--- src/rtl/alarm_ring_controller_if.sv ---
// Signal bundle between the alarm sequencer and its surroundings (comparator, buttons, buzzer, datapath).
interface alarm_ring_controller_if;
  logic       AA;
  logic       MinTick;
  logic       Snooze;
  logic       Stop;
  logic       Mute;
  logic       Sound;
  logic       Ringing;
  logic       Snoozing;
  logic       EN_SNZ;
  logic       EN_STOP;
  logic [3:0] SnoozeLeft;
  logic [2:0] SnzUsed;

  modport master (
    output AA, MinTick, Snooze, Stop, Mute,
    input  Sound, Ringing, Snoozing, EN_SNZ, EN_STOP, SnoozeLeft, SnzUsed
  );

  modport slave (
    input  AA, MinTick, Snooze, Stop, Mute,
    output Sound, Ringing, Snoozing, EN_SNZ, EN_STOP, SnoozeLeft, SnzUsed
  );
endinterface

--- src/rtl/alarm_ring_controller.sv ---
// Audible-phase sequencer for the alarm: ring, snooze countdown, snooze limit,
// unattended-ring timeout and one-cycle snooze/stop enables to the datapath.
module alarm_ring_controller #(
  parameter int unsigned SNOOZE_MIN       = 9,
  parameter int unsigned RING_TIMEOUT_MIN = 5,
  parameter int unsigned MAX_SNOOZES      = 3
) (
  input  logic                          Clk,
  input  logic                          Clr,
  alarm_ring_controller_if.slave        bus
);

  typedef enum logic [1:0] {
    IDLE   = 2'd0,
    RING   = 2'd1,
    SNOOZE = 2'd2,
    HOLD   = 2'd3
  } state_e;

  localparam logic [3:0] SnoozeLoad  = 4'(SNOOZE_MIN);
  localparam logic [3:0] RingLastMin = 4'(RING_TIMEOUT_MIN - 1);
  localparam logic [2:0] SnzLimit    = 3'(MAX_SNOOZES);

  state_e     state_q;
  logic [3:0] ring_min_q;
  logic [3:0] snz_left_q;
  logic [2:0] snz_used_q;
  logic       en_snz_q;
  logic       en_stop_q;
  logic       aa_p_q;
  logic       snz_p_q;
  logic       stp_p_q;

  logic aa_edge;
  logic snz_edge;
  logic stp_edge;

  assign aa_edge  = bus.AA     & ~aa_p_q;
  assign snz_edge = bus.Snooze & ~snz_p_q;
  assign stp_edge = bus.Stop   & ~stp_p_q;

  // Previous values reset high so a level already asserted at reset never counts as an edge.
  always_ff @(posedge Clk) begin
    if (!Clr) begin
      state_q    <= IDLE;
      ring_min_q <= '0;
      snz_left_q <= '0;
      snz_used_q <= '0;
      en_snz_q   <= 1'b0;
      en_stop_q  <= 1'b0;
      aa_p_q     <= 1'b1;
      snz_p_q    <= 1'b1;
      stp_p_q    <= 1'b1;
    end else begin
      aa_p_q    <= bus.AA;
      snz_p_q   <= bus.Snooze;
      stp_p_q   <= bus.Stop;
      en_snz_q  <= 1'b0;
      en_stop_q <= 1'b0;
      unique case (state_q)
        IDLE: begin
          if (aa_edge) begin
            state_q    <= RING;
            ring_min_q <= '0;
            snz_used_q <= '0;
          end
        end
        RING: begin
          // A snooze edge at the limit falls through, so a coincident tick still counts.
          if (stp_edge) begin
            state_q   <= HOLD;
            en_stop_q <= 1'b1;
          end else if (snz_edge && (snz_used_q < SnzLimit)) begin
            state_q    <= SNOOZE;
            snz_left_q <= SnoozeLoad;
            snz_used_q <= snz_used_q + 3'd1;
            en_snz_q   <= 1'b1;
          end else if (bus.MinTick) begin
            if (ring_min_q == RingLastMin) begin
              state_q <= HOLD;
            end else begin
              ring_min_q <= ring_min_q + 4'd1;
            end
          end
        end
        SNOOZE: begin
          if (stp_edge) begin
            state_q    <= HOLD;
            en_stop_q  <= 1'b1;
            snz_left_q <= '0;
          end else if (bus.MinTick) begin
            if (snz_left_q == 4'd1) begin
              state_q    <= RING;
              ring_min_q <= '0;
              snz_left_q <= '0;
            end else begin
              snz_left_q <= snz_left_q - 4'd1;
            end
          end
        end
        HOLD: begin
          // Wait out the matching minute so the same alarm cannot re-trigger.
          if (!bus.AA) begin
            state_q <= IDLE;
          end
        end
        default: state_q <= IDLE;
      endcase
    end
  end

  assign bus.Ringing    = (state_q == RING);
  assign bus.Snoozing   = (state_q == SNOOZE);
  assign bus.Sound      = (state_q == RING) & ~bus.Mute;
  assign bus.EN_SNZ     = en_snz_q;
  assign bus.EN_STOP    = en_stop_q;
  assign bus.SnoozeLeft = snz_left_q;
  assign bus.SnzUsed    = snz_used_q;

endmodule

--- src/flat_wrapper.sv ---
// flat-port wrapper written by rule: the top's interface ports become plain ports
module alarm_ring_controller_flat 
#(
  parameter int unsigned SNOOZE_MIN       = 9,
  parameter int unsigned RING_TIMEOUT_MIN = 5,
  parameter int unsigned MAX_SNOOZES      = 3
)
  (Clk, Clr, bus_AA, bus_MinTick, bus_Snooze, bus_Stop, bus_Mute, bus_Sound, bus_Ringing, bus_Snoozing, bus_EN_SNZ, bus_EN_STOP, bus_SnoozeLeft, bus_SnzUsed);
  alarm_ring_controller_if bus_i ();
  input  logic Clk;
  input  logic Clr;
  input wire logic [$bits(bus_i.AA)-1:0] bus_AA;
  input wire logic [$bits(bus_i.MinTick)-1:0] bus_MinTick;
  input wire logic [$bits(bus_i.Snooze)-1:0] bus_Snooze;
  input wire logic [$bits(bus_i.Stop)-1:0] bus_Stop;
  input wire logic [$bits(bus_i.Mute)-1:0] bus_Mute;
  output wire logic [$bits(bus_i.Sound)-1:0] bus_Sound;
  output wire logic [$bits(bus_i.Ringing)-1:0] bus_Ringing;
  output wire logic [$bits(bus_i.Snoozing)-1:0] bus_Snoozing;
  output wire logic [$bits(bus_i.EN_SNZ)-1:0] bus_EN_SNZ;
  output wire logic [$bits(bus_i.EN_STOP)-1:0] bus_EN_STOP;
  output wire logic [$bits(bus_i.SnoozeLeft)-1:0] bus_SnoozeLeft;
  output wire logic [$bits(bus_i.SnzUsed)-1:0] bus_SnzUsed;
  assign bus_i.AA = bus_AA;
  assign bus_i.MinTick = bus_MinTick;
  assign bus_i.Snooze = bus_Snooze;
  assign bus_i.Stop = bus_Stop;
  assign bus_i.Mute = bus_Mute;
  assign bus_Sound = bus_i.Sound;
  assign bus_Ringing = bus_i.Ringing;
  assign bus_Snoozing = bus_i.Snoozing;
  assign bus_EN_SNZ = bus_i.EN_SNZ;
  assign bus_EN_STOP = bus_i.EN_STOP;
  assign bus_SnoozeLeft = bus_i.SnoozeLeft;
  assign bus_SnzUsed = bus_i.SnzUsed;
  alarm_ring_controller #(.SNOOZE_MIN(SNOOZE_MIN), .RING_TIMEOUT_MIN(RING_TIMEOUT_MIN), .MAX_SNOOZES(MAX_SNOOZES)) u_core (.Clk(Clk), .Clr(Clr), .bus(bus_i));
endmodule
--- config.mk ---
export PLATFORM = asap7
export DESIGN_NAME = alarm_ring_controller_flat
export DESIGN_NICKNAME = d
export VERILOG_FILES = /design/src/rtl/alarm_ring_controller_if.sv /design/src/rtl/alarm_ring_controller.sv /design/src/flat_wrapper.sv
export SDC_FILE = /design/constraint.sdc
export NUM_CORES = 1
export LEC_CHECK = 0
export BUFFER_PORTS_ARGS = -buffer_cell BUFx4_ASAP7_75t_R
export CORE_MARGIN = 2
export CORE_UTILIZATION = 60
export CORNER = BC
export CTS_BUF_LIST = BUFx8_ASAP7_75t_R
export DETAILED_ROUTE_END_ITERATION = 8
export GPL_ROUTABILITY_DRIVEN = 1
export PLACE_DENSITY = 0.89
export SLEW_MARGIN = 20
export SYNTH_ARGS = -nofsm -noshare
export SYNTH_HDL_FRONTEND = slang
export SYNTH_SLANG_ARGS = --single-unit
--- constraint.sdc ---
# times in ps, capacitances in fF
create_clock -name Clk -period 287 [get_ports Clk]
set_input_delay 57.4 -clock Clk [delete_from_list [all_inputs] [get_ports Clk]]
set_output_delay 57.4 -clock Clk [all_outputs]
set_load 5 [all_outputs]
# ---- After elaboration in Yosys (flattened, before gate mapping)
# Index checks and enable logic that the tools add are counted.
dict set report word_totals {
  register_bits 18
  input_bits 7
  output_inout_bits 12
  wordCells 85
}
dict set report classes {
  add_sub_neg 3
  order_cmp 1
  n_eq_ne 19
  n_mux 31
  n_bitwise 10
  reduce_logical 12
}
# op n
set ops {}
lappend ops {{4-bit two-way mux} 13}
lappend ops {{2-bit two-way mux} 9}
lappend ops {{2-bit != test (second input constant)} 7}
lappend ops {{4-bit one-hot mux with 3 select lines} 1}
lappend ops {{3-bit two-way mux} 3}
lappend ops {{9-bit AND reduction} 1}
lappend ops {{2-bit one-hot mux with 4 select lines} 1}
lappend ops {{4-bit one-hot mux with 2 select lines} 1}
lappend ops {{4-bit AND reduction} 2}
lappend ops {{2-bit by 1-bit != test with 1-bit output (second input constant)} 3}
lappend ops {{1-bit inverter} 6}
lappend ops {{3-bit one-hot mux with 2 select lines} 1}
lappend ops {{6-bit AND reduction} 1}
lappend ops {{4-bit by 1-bit adder with 4-bit output (second input constant)} 1}
lappend ops {{1-bit AND} 4}
lappend ops {{2-bit equality test (second input constant)} 2}
lappend ops {{4-bit by 1-bit equality test with 1-bit output (second input constant)} 1}
lappend ops {{4-bit by 3-bit equality test with 1-bit output (second input constant)} 1}
lappend ops {{4-bit by 1-bit != test with 1-bit output (second input constant)} 1}
lappend ops {{4-bit by 2-bit != test with 1-bit output (second input constant)} 1}
lappend ops {{2-bit nonzero test} 2}
lappend ops {{4-bit by 1-bit subtractor with 4-bit output (second input constant)} 1}
lappend ops {{3-bit by 1-bit adder with 3-bit output (second input constant)} 1}
lappend ops {{3-bit by 2-bit < comparator with 1-bit output (second input constant)} 1}
lappend ops {{other kinds (10)} 11}

# ---- Logic depth before layout (Yosys ltp)
# Gate-level depths: netlist of the first run.
dict set report logic_depth {
  depth_word 6
  mapped_depth 6
  ltp_nobuf 5
}

# ---- Worst setup path before layout of the first run
# OpenSTA, ideal clock, no wires.
dict set report synth_timing {
  path_kind {input to register}
  from {input bus_Snooze}
  to {register u_core.ring_min_q[1]}
  setup_ps 9.1
  t_arrival_ps 188.6
  t_required_ps 277.9
  path_slack_ps 89.3
  path_stages 5
  n_path_buf 0
  cell_sequence {OA211x2 > AND2x4 > OR5x1 > OA211x2 > AO221x2}
}
dict set report synth_between {
  elab_chain_len 4
}
# element line
set synth_lines {}
lappend synth_lines {{start: declaration} flat_wrapper.sv:14} ;# input wire logic [$bits(bus_i.Snooze)-1:0] bus_Snooze;
lappend synth_lines {{1-bit AND} alarm_ring_controller.sv:39} ;# assign snz_edge = bus.Snooze & ~snz_p_q;
lappend synth_lines {{1-bit logical AND} alarm_ring_controller.sv:73} ;# end else if (snz_edge && (snz_used_q < SnzLimit)) begin
lappend synth_lines {{2-bit != test (no line)} n/a}
lappend synth_lines {{9-bit AND reduction (no line)} n/a}
lappend synth_lines {{end signal: assignment} alarm_ring_controller.sv:82} ;# ring_min_q <= ring_min_q + 4'd1;
lappend synth_lines {{end: declaration} alarm_ring_controller.sv:25} ;# logic [3:0] ring_min_q;
# No other way between the ends.
# A chain may end at the register's enable or synchronous reset.

# ---- Worst setup path in the final report of the first run
dict set report layout_timing {
  from {register u_core.state_q[1]}
  to {output bus_Snoozing}
}
dict set report layout_between {
  elab_chain_len 1
}
# element line
set layout_lines {}
lappend layout_lines {{start: declaration} alarm_ring_controller.sv:24} ;# state_e state_q;
lappend layout_lines {{start signal: assignment} alarm_ring_controller.sv:45} ;# state_q <= IDLE;
lappend layout_lines {{start signal: assignment} alarm_ring_controller.sv:63} ;# state_q <= RING;
lappend layout_lines {{start signal: assignment} alarm_ring_controller.sv:71} ;# state_q <= HOLD;
lappend layout_lines {{2-bit equality test} alarm_ring_controller.sv:113} ;# assign bus.Snoozing = (state_q == SNOOZE);
lappend layout_lines {{end: declaration} flat_wrapper.sv:19} ;# output wire logic [$bits(bus_i.Snoozing)-1:0] bus_Snoozing;
# No other way between the ends.

==> summary.md, run 1 <==
| Metric | Value |
|---|---|
| HPWL Detailed | `213 um` |
| Clock power share | `41.5%` |
| Switch share | `22.3%` |
| CP endpoint kind | `output pin` |
| Worst hold-check path type | `flip-flop to flip-flop` |
| GP Congestion | `0.531` |
| Pwr/cell area | `13000 nW/um2` |
| Avg Cell Area, Syn | `0.123 um2` |
| Area growth, synth to finish | `22.6%` |
| Port bufs | `18` |
| Placement Setup Slack | `66.7 ps` |
| Worst Slack Setup Final | `48.6 ps` |
| Number of fill cells | `100` |
| CTS sink cnt | `18` |
| First-pass GRT wire length | `440 um` |
| Fin. Hold Viols | `0` |
| Diodes inserted | `0` |
| Post-CTS setup buffers | `0` |
| DRT antenna net count | `0` |
| Sequential area share after synthesis | `36.9%` |
| Worst-Margin Slew | `77.9 ps` |
| Max-slew headroom | `75.7%` |
| Final worst path period share | `83.1%` |
| Pint | `176 uW` |
| Residual DRC | `0` |
| Sequential Power Share | `45.1%` |
| CTS root buffer | `BUFx8` |
| GRT Util Overall | `4.37%` |
| Cell area after synthesis | `14.2 um2` |
| P_leak | `11.5 nW` |
| Status | `finished, final reports clean` |
| Setup CP Type | `flip-flop to output pin` |
| Comb pwr share | `13.4%` |
| Post-synthesis cell type count | `24` |
| Nets | `142` |
| CTS Buf Count | `3` |
| Clock latency on the worst-skew pair | `34 ps` |
| DR vias/cell | `6.38` |
| Post-cts resize count | `0` |
| Die W | `8.87 um` |
| Largest net degree at the start of global routing | `14` |
| Switching power | `50.5 uW` |
| Max Cap Viol | `0` |
| Hold-fix buffers, CTS | `0` |
| CTS H-tree lvls | `1` |
| Data required, critical path | `230 ps` |
| Ports | `19` |
| Die Span Y | `8.87 um` |
| CTS tree | `done` |
| Slowest CP cell | `DFFHQNx1` |
| Mapped Nets | `123` |
| Initial Utilization | `64.5%` |
| Clock Path Buffers | `2` |
| Crit-path cells | `INVx1 > AND2x2 > BUFx4` |
| Vias | `1071` |
| WL/cell | `1.61 um` |
| CP delay by family, top | `flip-flops` |
| Clock Skews | `1.22 ps` |
| Flops & latches, synth | `18` |
| Maximum clock rate | `4.19 GHz` |
| TritonRoute pass-1 iters | `4` |
| RSZ-0062 raised after global routing | `no` |
| CP bufs+invs | `2` |
| Warnings from Yosys | `1` |
| Synth Instances | `116` |
| Final Util | `79.1%` |
| Crit path time final | `238 ps` |
| Num rows | `17` |
| Setup TNS | `0 ps` |
| CP peak stage delay | `68 ps` |
| Clk pin slew, worst setup/hold paths | `11 ps` |
| Final Slew Violations | `0` |
| Peak supply drop | `7.50 mV` |
| DR iter-0 viols | `9` |
| Final setup viols | `0` |
| Max FO, Critical Path | `13` |
| Area of the core | `22.1 um2` |
| Post-Route WL | `270 um` |
| Vias in the first global route | `1010` |
| Grt total ovfl | `0` |
| Fraction of layout cells with a size suffix above 1 | `38.8%` |
| Critical path startpoint category | `flip-flop` |
| Die ar. | `78.7 um2` |
| Crit path DAT | `181 ps` |
[state kept, by name, indices dropped and copies added (netlist names)]
register and flops:
u_core.state_q 2, u_core.snz_p_q 1, u_core.aa_p_q 1, u_core.bus.SnzUsed 3
u_core.ring_min_q 4, u_core.bus.EN_STOP 1, u_core.bus.EN_SNZ 1, u_core.stp_p_q 1
u_core.bus.SnoozeLeft 4
[worst paths after layout]
path                                            start                       end  slack, ps  cells after the start
worst max-delay path                u_core.state_q[1]              bus_Snoozing         49                      3
worst min-delay path            u_core.bus.SnzUsed[2]     u_core.bus.SnzUsed[2]         38                      1
worst max register to register      u_core.state_q[1]  u_core.bus.SnoozeLeft[1]         89                      5
worst min register to register  u_core.bus.SnzUsed[2]     u_core.bus.SnzUsed[2]         38                      1
[synthesized netlist by cell type]
master    instances  area, um2
AND2x2            5      0.437
NOR2x1            5      0.437
BUFx3             1     0.0875
AO221x2           2      0.321
BUFx2             3      0.219
AND4x1            4      0.408
AOI21x1           4      0.467
AND2x4            1      0.146
OA21x2            8      0.816
AO221x1           1      0.146
AO21x1            5      0.437
INVx2             1     0.0583
OR2x2             4      0.350
AND5x1            2      0.233
AND3x1           12       1.05
INVx1            18      0.787
XNOR2x2           1      0.160
OA211x2           8      0.933
AOI22x1           1      0.146
AOI211x1          3      0.525
DFFHQNx1         18       5.25
OR3x1             3      0.262
OR5x1             1      0.117
NAND2x1           5      0.437
[layer usage]
metal | up-vias | GRT usage [%] | wire (um)
M1 | 442 | - | -
M2 | 547 | 7.51 | 88
M3 | 62 | 8.93 | 139
M4 | 20 | 2.97 | 28
M5 | 0 | 2.00 | 13
M6 | 0 | 0 | 0
M7 | - | 0 | 0
[worst reg2reg max path: stages (launching register included)]
cell and delay, ps:
DFFHQNx1 68, INVx1 30, OA211x2 41, AOI21x1 19
OA21x2 21, OA21x2 15
[cells by family (layout without fill, tap and decap cells)]
| family | Yosys count | in the layout | share of synthesized area, % |
|---|---|---|---|
| compound gates | 32 | 32 | 26.6 |
| buf+inv | 23 | 41 | 8.09 |
| flops | 18 | 18 | 36.9 |
| xor+xnor | 1 | 1 | 1.13 |
| simple gates | 42 | 42 | 27.3 |
[placed cells by master, fill, tap and decap left out, types with 4 or more instances in the layout]
cell,instances
OA21x2,8
AO21x1,5
OA211x2,8
AND4x1,4
NAND2x1,5
DFFHQNx1,18
INVx1,18
OR2x2,4
AND3x1,12
AOI21x1,4
BUFx4,18
NOR2x1,5
AND2x2,5
BUFx8,4
[per-stage QoR]
stage / hold slack (ps) / area (um2) / std cells / total power, mW
2_1_floorplan: 35.2 / 14.2 / 116 / 0.127
3_3_place_gp: 37.0 / 16.8 / 164 / 0.135
3_5_place_dp: 37.8 / 16.8 / 164 / 0.135
4_1_cts: 38.1 / 17.5 / 168 / 0.227
5_1_grt: 39.7 / 17.5 / 168 / 0.232
6_report: 38.3 / 17.5 / 168 / 0.226
[final cells by class]
cell class | count | area [um2] | share of cell area (%)
inverters | 19 | 0.846 | 4.85
flip-flops and latches | 18 | 5.25 | 30.1
multi-input cells | 75 | 7.83 | 44.9
well taps | 34 | 0.991 | 5.68
clock buffers | 4 | 0.700 | 4.01
repair buffers | 18 | 1.84 | 10.5
[power groups by stage]
stage / logic (mW) / clock network [mW] / registers [mW]
finish: 0.0304 / 0.0938 / 0.102
CTS: 0.0305 / 0.0944 / 0.102
global placement: 0.0301 / 0 / 0.105
detailed placement: 0.0304 / 0 / 0.105
floorplan: 0.0246 / 0 / 0.103
global route: 0.0316 / 0.0981 / 0.102
Power figures use the tool's default switching activity.
==> run 2, diff against run 1 <==
Settings changed: CORE_UTILIZATION 60 to 52, PLACE_DENSITY 0.89 to 0.83.
Clock period 287 ps to 219 ps, I/O delays scaled along.
==> run 2 against run 1 <==
First-iteration DRC count is 67% higher. Via count is 3.0% higher. Clock power is 9% higher. Critical path type unchanged. Largest cell class unchanged.
==> summary.md, run 2 (synthesized netlist as in run 1, its figures left out) <==
| Metric | Value |
|---|---|
| Status | `finished, final reports clean (unchanged)` |
| M4 WL post-DR | `25 um (was 28 um)` |
| Vias | `1103 (was 1071)` |
| Post-Route WL | `279 um (was 270 um)` |
| Area of the core | `24.9 um2 (was 22.1 um2)` |
| CTS Buf Count | `3 (unchanged)` |
| Port bufs | `18 (unchanged)` |
| Fraction of layout cells with a size suffix above 1 | `39.3% (was 38.8%)` |
| Final Instance Area | `17.5 um2 (about the same)` |
| Setup TNS | `0 ps (unchanged)` |
| Final Slew Violations | `0 (unchanged)` |
| Number of fill cells | `134 (was 100)` |
| Area growth, synth to finish | `23.1% (was 22.6%)` |
| Num rows | `18 (was 17)` |
| Maximum clock rate | `5.27 GHz` |
| Max Cap Viol | `0 (unchanged)` |
| Hold slack | `30.9 ps (was 38.3 ps)` |
| Wl on M2 | `109 um (was 88 um)` |
| Die W | `9.23 um (was 8.87 um)` |
| Diodes inserted | `0 (unchanged)` |
| TritonRoute pass-1 iters | `2 (was 4)` |
| Worst-Margin Slew | `48.4 ps (was 77.9 ps)` |
| CTS sink cnt | `18 (unchanged)` |
| GRT Util Overall | `3.96% (was 4.37%)` |
| DRT antenna net count | `0 (unchanged)` |
| Clock latency on the worst-skew pair | `33 ps (was 34 ps)` |
| Final setup viols | `0 (unchanged)` |
| DR iter-0 viols | `15 (was 9)` |
| Grt total ovfl | `0 (unchanged)` |
| Clock Path Buffers | `2 (unchanged)` |
| Top Layer Used | `M5 (unchanged)` |
| DP Area | `17.0 um2 (was 16.8 um2)` |
| Fin. Hold Viols | `0 (unchanged)` |
| Crit path time final | `190 ps` |
| Hold-fix buffers, CTS | `0 (unchanged)` |
| Die Span Y | `9.23 um (was 8.87 um)` |
| Nets | `144 (was 142)` |
| Vias in the first global route | `1021 (was 1010)` |
| Post-CTS setup buffers | `0 (unchanged)` |
| Post-cts resize count | `0 (unchanged)` |
| Final std cells w/o fill | `171 (was 168)` |
| DR WL M3 | `128 um (was 139 um)` |
| Setup CP Type | `flip-flop to output pin (unchanged)` |
| Final Util | `70.2% (was 79.1%)` |
| GP Congestion | `0.518 (was 0.531)` |
| CTS root buffer | `BUFx8 (unchanged)` |
| DP Cell Count | `168 (was 164)` |
| Ports | `19 (unchanged)` |
| Die ar. | `85.2 um2 (was 78.7 um2)` |
| Peak supply drop | `6.99 mV (was 7.50 mV)` |
| Final worst path period share | `86.6%` |
| WL/cell | `1.63 um (was 1.61 um)` |
| Max FO, Critical Path | `12 (was 13)` |
| Data required, critical path | `175 ps (was 230 ps)` |
| RSZ-0062 raised after global routing | `no (unchanged)` |
| P_leak | `11.6 nW (was 11.5 nW)` |
| Worst hold-check path type | `input port to flip-flop (was flip-flop to flip-flop)` |
| Max-slew headroom | `84.9% (was 75.7%)` |
| CP endpoint kind | `output pin (unchanged)` |
| DR vias/cell | `6.45 (was 6.38)` |
| Crit path DAT | `146 ps (was 181 ps)` |
| HPWL Detailed | `220 um (was 213 um)` |
| Commonest non-fill, non-tap cells in the layout | `18 x INVx1, 18 x BUFx4, 18 x DFFHQNx1 (unchanged)` |
| Critical path startpoint category | `flip-flop (unchanged)` |
| Residual DRC | `0 (unchanged)` |
| CTS H-tree lvls | `1 (unchanged)` |
| Initial Utilization | `57.1% (was 64.5%)` |
| First-pass GRT wire length | `449 um (was 440 um)` |
| Largest net degree at the start of global routing | `13 (was 14)` |
| Clock Skews | `1.20 ps (was 1.22 ps)` |
| CTS tree | `done (unchanged)` |
| Clk pin slew, worst setup/hold paths | `11 ps (about the same)` |
| Pwr/cell area | `15800 nW/um2 (was 13000 nW/um2)` |
==> run 2: cell count changes in the layout (fill, tap and decap cells not counted) <==
cell	delta
BUFx8	-1
BUFx3	+2
==> run 2: stage by stage <==
step	total power, mW	worst slack (ps)
detailed placement	0.178	12.3
finish	0.277	29.4
floorplan	0.167	34.9
global route	0.283	27.2
global placement	0.178	14.7
CTS	0.278	30.2
==> run 2: area by class of cell <==
type,count,area [um2],share of cell area (%)
clock buffer,3,0.525,3.00
inverter,19,0.846,4.83
multi-input combinational,75,7.83,44.7
sequential,18,5.25,30.0
tap,36,1.05,5.99
timing repair buffer,20,2.01,11.5
==> run 2: worst paths after layout <==
path	from	endpoint	slack, ps	depth (start not counted)
worst max-delay path	u_core.state_q[1]	bus_Ringing	29	3
worst max register to register	u_core.bus.SnzUsed[2]	u_core.ring_min_q[1]	34	5
worst min-delay path	bus_Snooze	u_core.snz_p_q	31	2
worst min register to register	u_core.bus.SnzUsed[2]	u_core.bus.SnzUsed[2]	38	1
==> run 2: layer usage <==
metal  vias to the layer above  GRT usage (%)
M7                           -              0
M6                           0              0
M5                           0           2.14
M4                          16           1.78
M3                          57           7.25
M2                         585           8.25
M1                         445              -
==> run 2: power by group <==
group | internal [mW] | switching, mW
Sequential | 0.129 | 0.00322
Clock | 0.0622 | 0.0403
Combinational | 0.0205 | 0.0226
Total | 0.211 | 0.0661
==> run 2: critical path, stage by stage (launching register included) <==
cell      delay [ps]
DFFHQNx1          39
BUFx3             23
AND2x2            24
BUFx4             24
==> run 3, diff against run 2 <==
Settings changed: CORE_ASPECT_RATIO from default to 0.75, CORE_MARGIN 2 to default.
==> run 3 against run 2 <==
Sequential power is essentially flat. Sequential cell count stayed put. Die area shrank 38%. First-iteration DRC count rose to 3.2 times the previous value. Hold slack better by 0.15 ps. Largest power group unchanged. Via count unchanged. Highest routed layer unchanged.
==> summary.md, run 3 (synthesized netlist as in run 1, its figures left out) <==
| Metric | Value |
|---|---|
| Final std cells w/o fill | `167 (was 171)` |
| Worst-Margin Slew | `56.1 ps (was 48.4 ps)` |
| Ports | `19 (unchanged)` |
| CP endpoint kind | `output pin (unchanged)` |
| Vias | `1103 (unchanged)` |
| HPWL Detailed | `203 um (was 220 um)` |
| Die W | `8.04 um (was 9.23 um)` |
| Largest net degree at the start of global routing | `13 (unchanged)` |
| Final Instance Area | `17.5 um2 (about the same)` |
| Post-Route WL | `255 um (was 279 um)` |
| Die ar. | `52.5 um2 (was 85.2 um2)` |
| Critical path startpoint category | `flip-flop (unchanged)` |
| Worst hold-check path type | `input port to flip-flop (unchanged)` |
| Hold_sp | `bus_Snooze (unchanged)` |
| Final Slew Violations | `0 (unchanged)` |
| Hold-fix buffers, CTS | `0 (unchanged)` |
| Num rows | `16 (was 18)` |
| Vias in the first global route | `995 (was 1021)` |
| Initial Utilization | `55.0% (was 57.1%)` |
| RR Endpoint | `u_core.ring_min_q[3] (was u_core.ring_min_q[1])` |
| Area of the core | `25.9 um2 (was 24.9 um2)` |
| Clk pin slew, worst setup/hold paths | `11 ps (about the same)` |
| Wl on M2 | `108 um (was 109 um)` |
| Clock latency on the worst-skew pair | `33 ps (about the same)` |
| Worst Hold End | `u_core.snz_p_q (unchanged)` |
| Crit path DAT | `165 ps (was 146 ps)` |
| Fin. Hold Viols | `0 (unchanged)` |
| Clock Path Buffers | `2 (unchanged)` |
| CTS tree | `done (unchanged)` |
| Die Span Y | `6.53 um (was 9.23 um)` |
| Peak supply drop | `3.97 mV (was 6.99 mV)` |
| Post-cts resize count | `0 (unchanged)` |
| DR WL M3 | `110 um (was 128 um)` |
| Worst Hold Depth | `2 (unchanged)` |
| Pwr/cell area | `17100 nW/um2 (was 15800 nW/um2)` |
| Setup TNS | `0 ps (unchanged)` |
| WL/cell | `1.53 um (was 1.63 um)` |
| DP Area | `16.8 um2 (was 17.0 um2)` |
| FF-to-FF path depth | `5 (unchanged)` |
| DP Cell Count | `163 (was 168)` |
| Data required, critical path | `175 ps (about the same)` |
| Post-CTS setup buffers | `0 (unchanged)` |
| CTS H-tree lvls | `1 (unchanged)` |
| CTS Buf Count | `3 (unchanged)` |
| Setup CP Type | `flip-flop to output pin (unchanged)` |
| Port bufs | `18 (unchanged)` |
| GP Congestion | `0.482 (was 0.518)` |
| Clock Skews | `0.821 ps (was 1.20 ps)` |
| Tot Pwr | `298 uW (was 277 uW)` |
| M4 WL post-DR | `29 um (was 25 um)` |
| Max Cap Viol | `0 (unchanged)` |
| First-pass GRT wire length | `438 um (was 449 um)` |
| DRT antenna net count | `0 (unchanged)` |
| Crit path time final | `209 ps (was 190 ps)` |
| Grt total ovfl | `0 (unchanged)` |
| Max FO, Critical Path | `9 (was 12)` |
| Nets | `143 (was 144)` |
| CTS sink cnt | `18 (unchanged)` |
| RSZ-0062 raised after global routing | `no (unchanged)` |
| Maximum clock rate | `4.79 GHz (was 5.27 GHz)` |
| Fraction of layout cells with a size suffix above 1 | `39.3% (unchanged)` |
| CTS root buffer | `BUFx8 (unchanged)` |
| Placement Setup Slack | `12.3 ps (about the same)` |
| Commonest non-fill, non-tap cells in the layout | `18 x INVx1, 18 x BUFx4, 18 x DFFHQNx1 (unchanged)` |
| Reg-to-reg slack, setup | `35 ps (was 34 ps)` |
| Final setup viols | `0 (unchanged)` |
| Final worst path period share | `95.4% (was 86.6%)` |
| DR vias/cell | `6.60 (was 6.45)` |
| DR iter-0 viols | `48 (was 15)` |
| Max-slew headroom | `82.5% (was 84.9%)` |
| Worst Slack Setup Final | `10.1 ps (was 29.4 ps)` |
| GRT Util Overall | `6.46% (was 3.96%)` |
| Area growth, synth to finish | `22.8% (was 23.1%)` |
| P_leak | `11.6 nW (about the same)` |
| Worst R2R Start | `u_core.bus.SnzUsed[2] (unchanged)` |
| TritonRoute pass-1 iters | `2 (unchanged)` |
| Diodes inserted | `0 (unchanged)` |
| Residual DRC | `0 (unchanged)` |
| Status | `finished, final reports clean (unchanged)` |
## run 3: area by class of cell
type,instances,area [um2]
Clock buffer,4,0.700
Multi-Input combinational cell,75,7.83
Fill cell,137,8.41
Tap cell,32,0.933
Sequential cell,18,5.25
Inverter,19,0.846
Timing Repair Buffer,19,1.92
## run 3: how the worst max path moves through the flow
stage          slack [ps]              endpoint  cells after the start         startpoint
4_1_cts                11           bus_Ringing                      3  u_core.state_q[0]
2_1_floorplan          35  u_core.ring_min_q[1]                      5         bus_Snooze
5_1_grt                 5           bus_Ringing                      3  u_core.state_q[0]
3_5_place_dp           12  u_core.ring_min_q[3]                      6         bus_Snooze
3_3_place_gp           15  u_core.ring_min_q[1]                      6         bus_Snooze
6_report               10           bus_Ringing                      3  u_core.state_q[0]
## run 3: metrics by stage
| step | hold WS [ps] | util, % |
|---|---|---|
| floorplan | 35.2 | - |
| global placement | 36.2 | 64.8 |
| detailed placement | 36.7 | 64.8 |
| CTS | 30.8 | 67.5 |
| global route | 30.5 | 67.5 |
| finish | 31.1 | 67.5 |
## run 3: power breakdown
part           total [mW]  switching [mW]  internal (mW)
Clock               0.124          0.0417         0.0824
Sequential          0.133         0.00453          0.129
Combinational      0.0411          0.0213         0.0198
Total               0.298          0.0675          0.231
## run 3: routing by layer
| layer | up-vias | part of all wire [%] | track usage, % |
|---|---|---|---|
| M4 | 11 | 11 | 3.50 |
| M5 | 0 | 2.4 | 1.37 |
| M3 | 69 | 43 | 11.3 |
| M6 | 0 | 0 | 0 |
| M2 | 579 | 42 | 15.5 |
| M1 | 444 | - | - |
| M7 | - | 0 | 0 |
## run 3: critical path, stage by stage, from the launching register on
cell and delay [ps]:
DFFHQNx1 59, INVx2 21, AND2x2 26, BUFx4 24
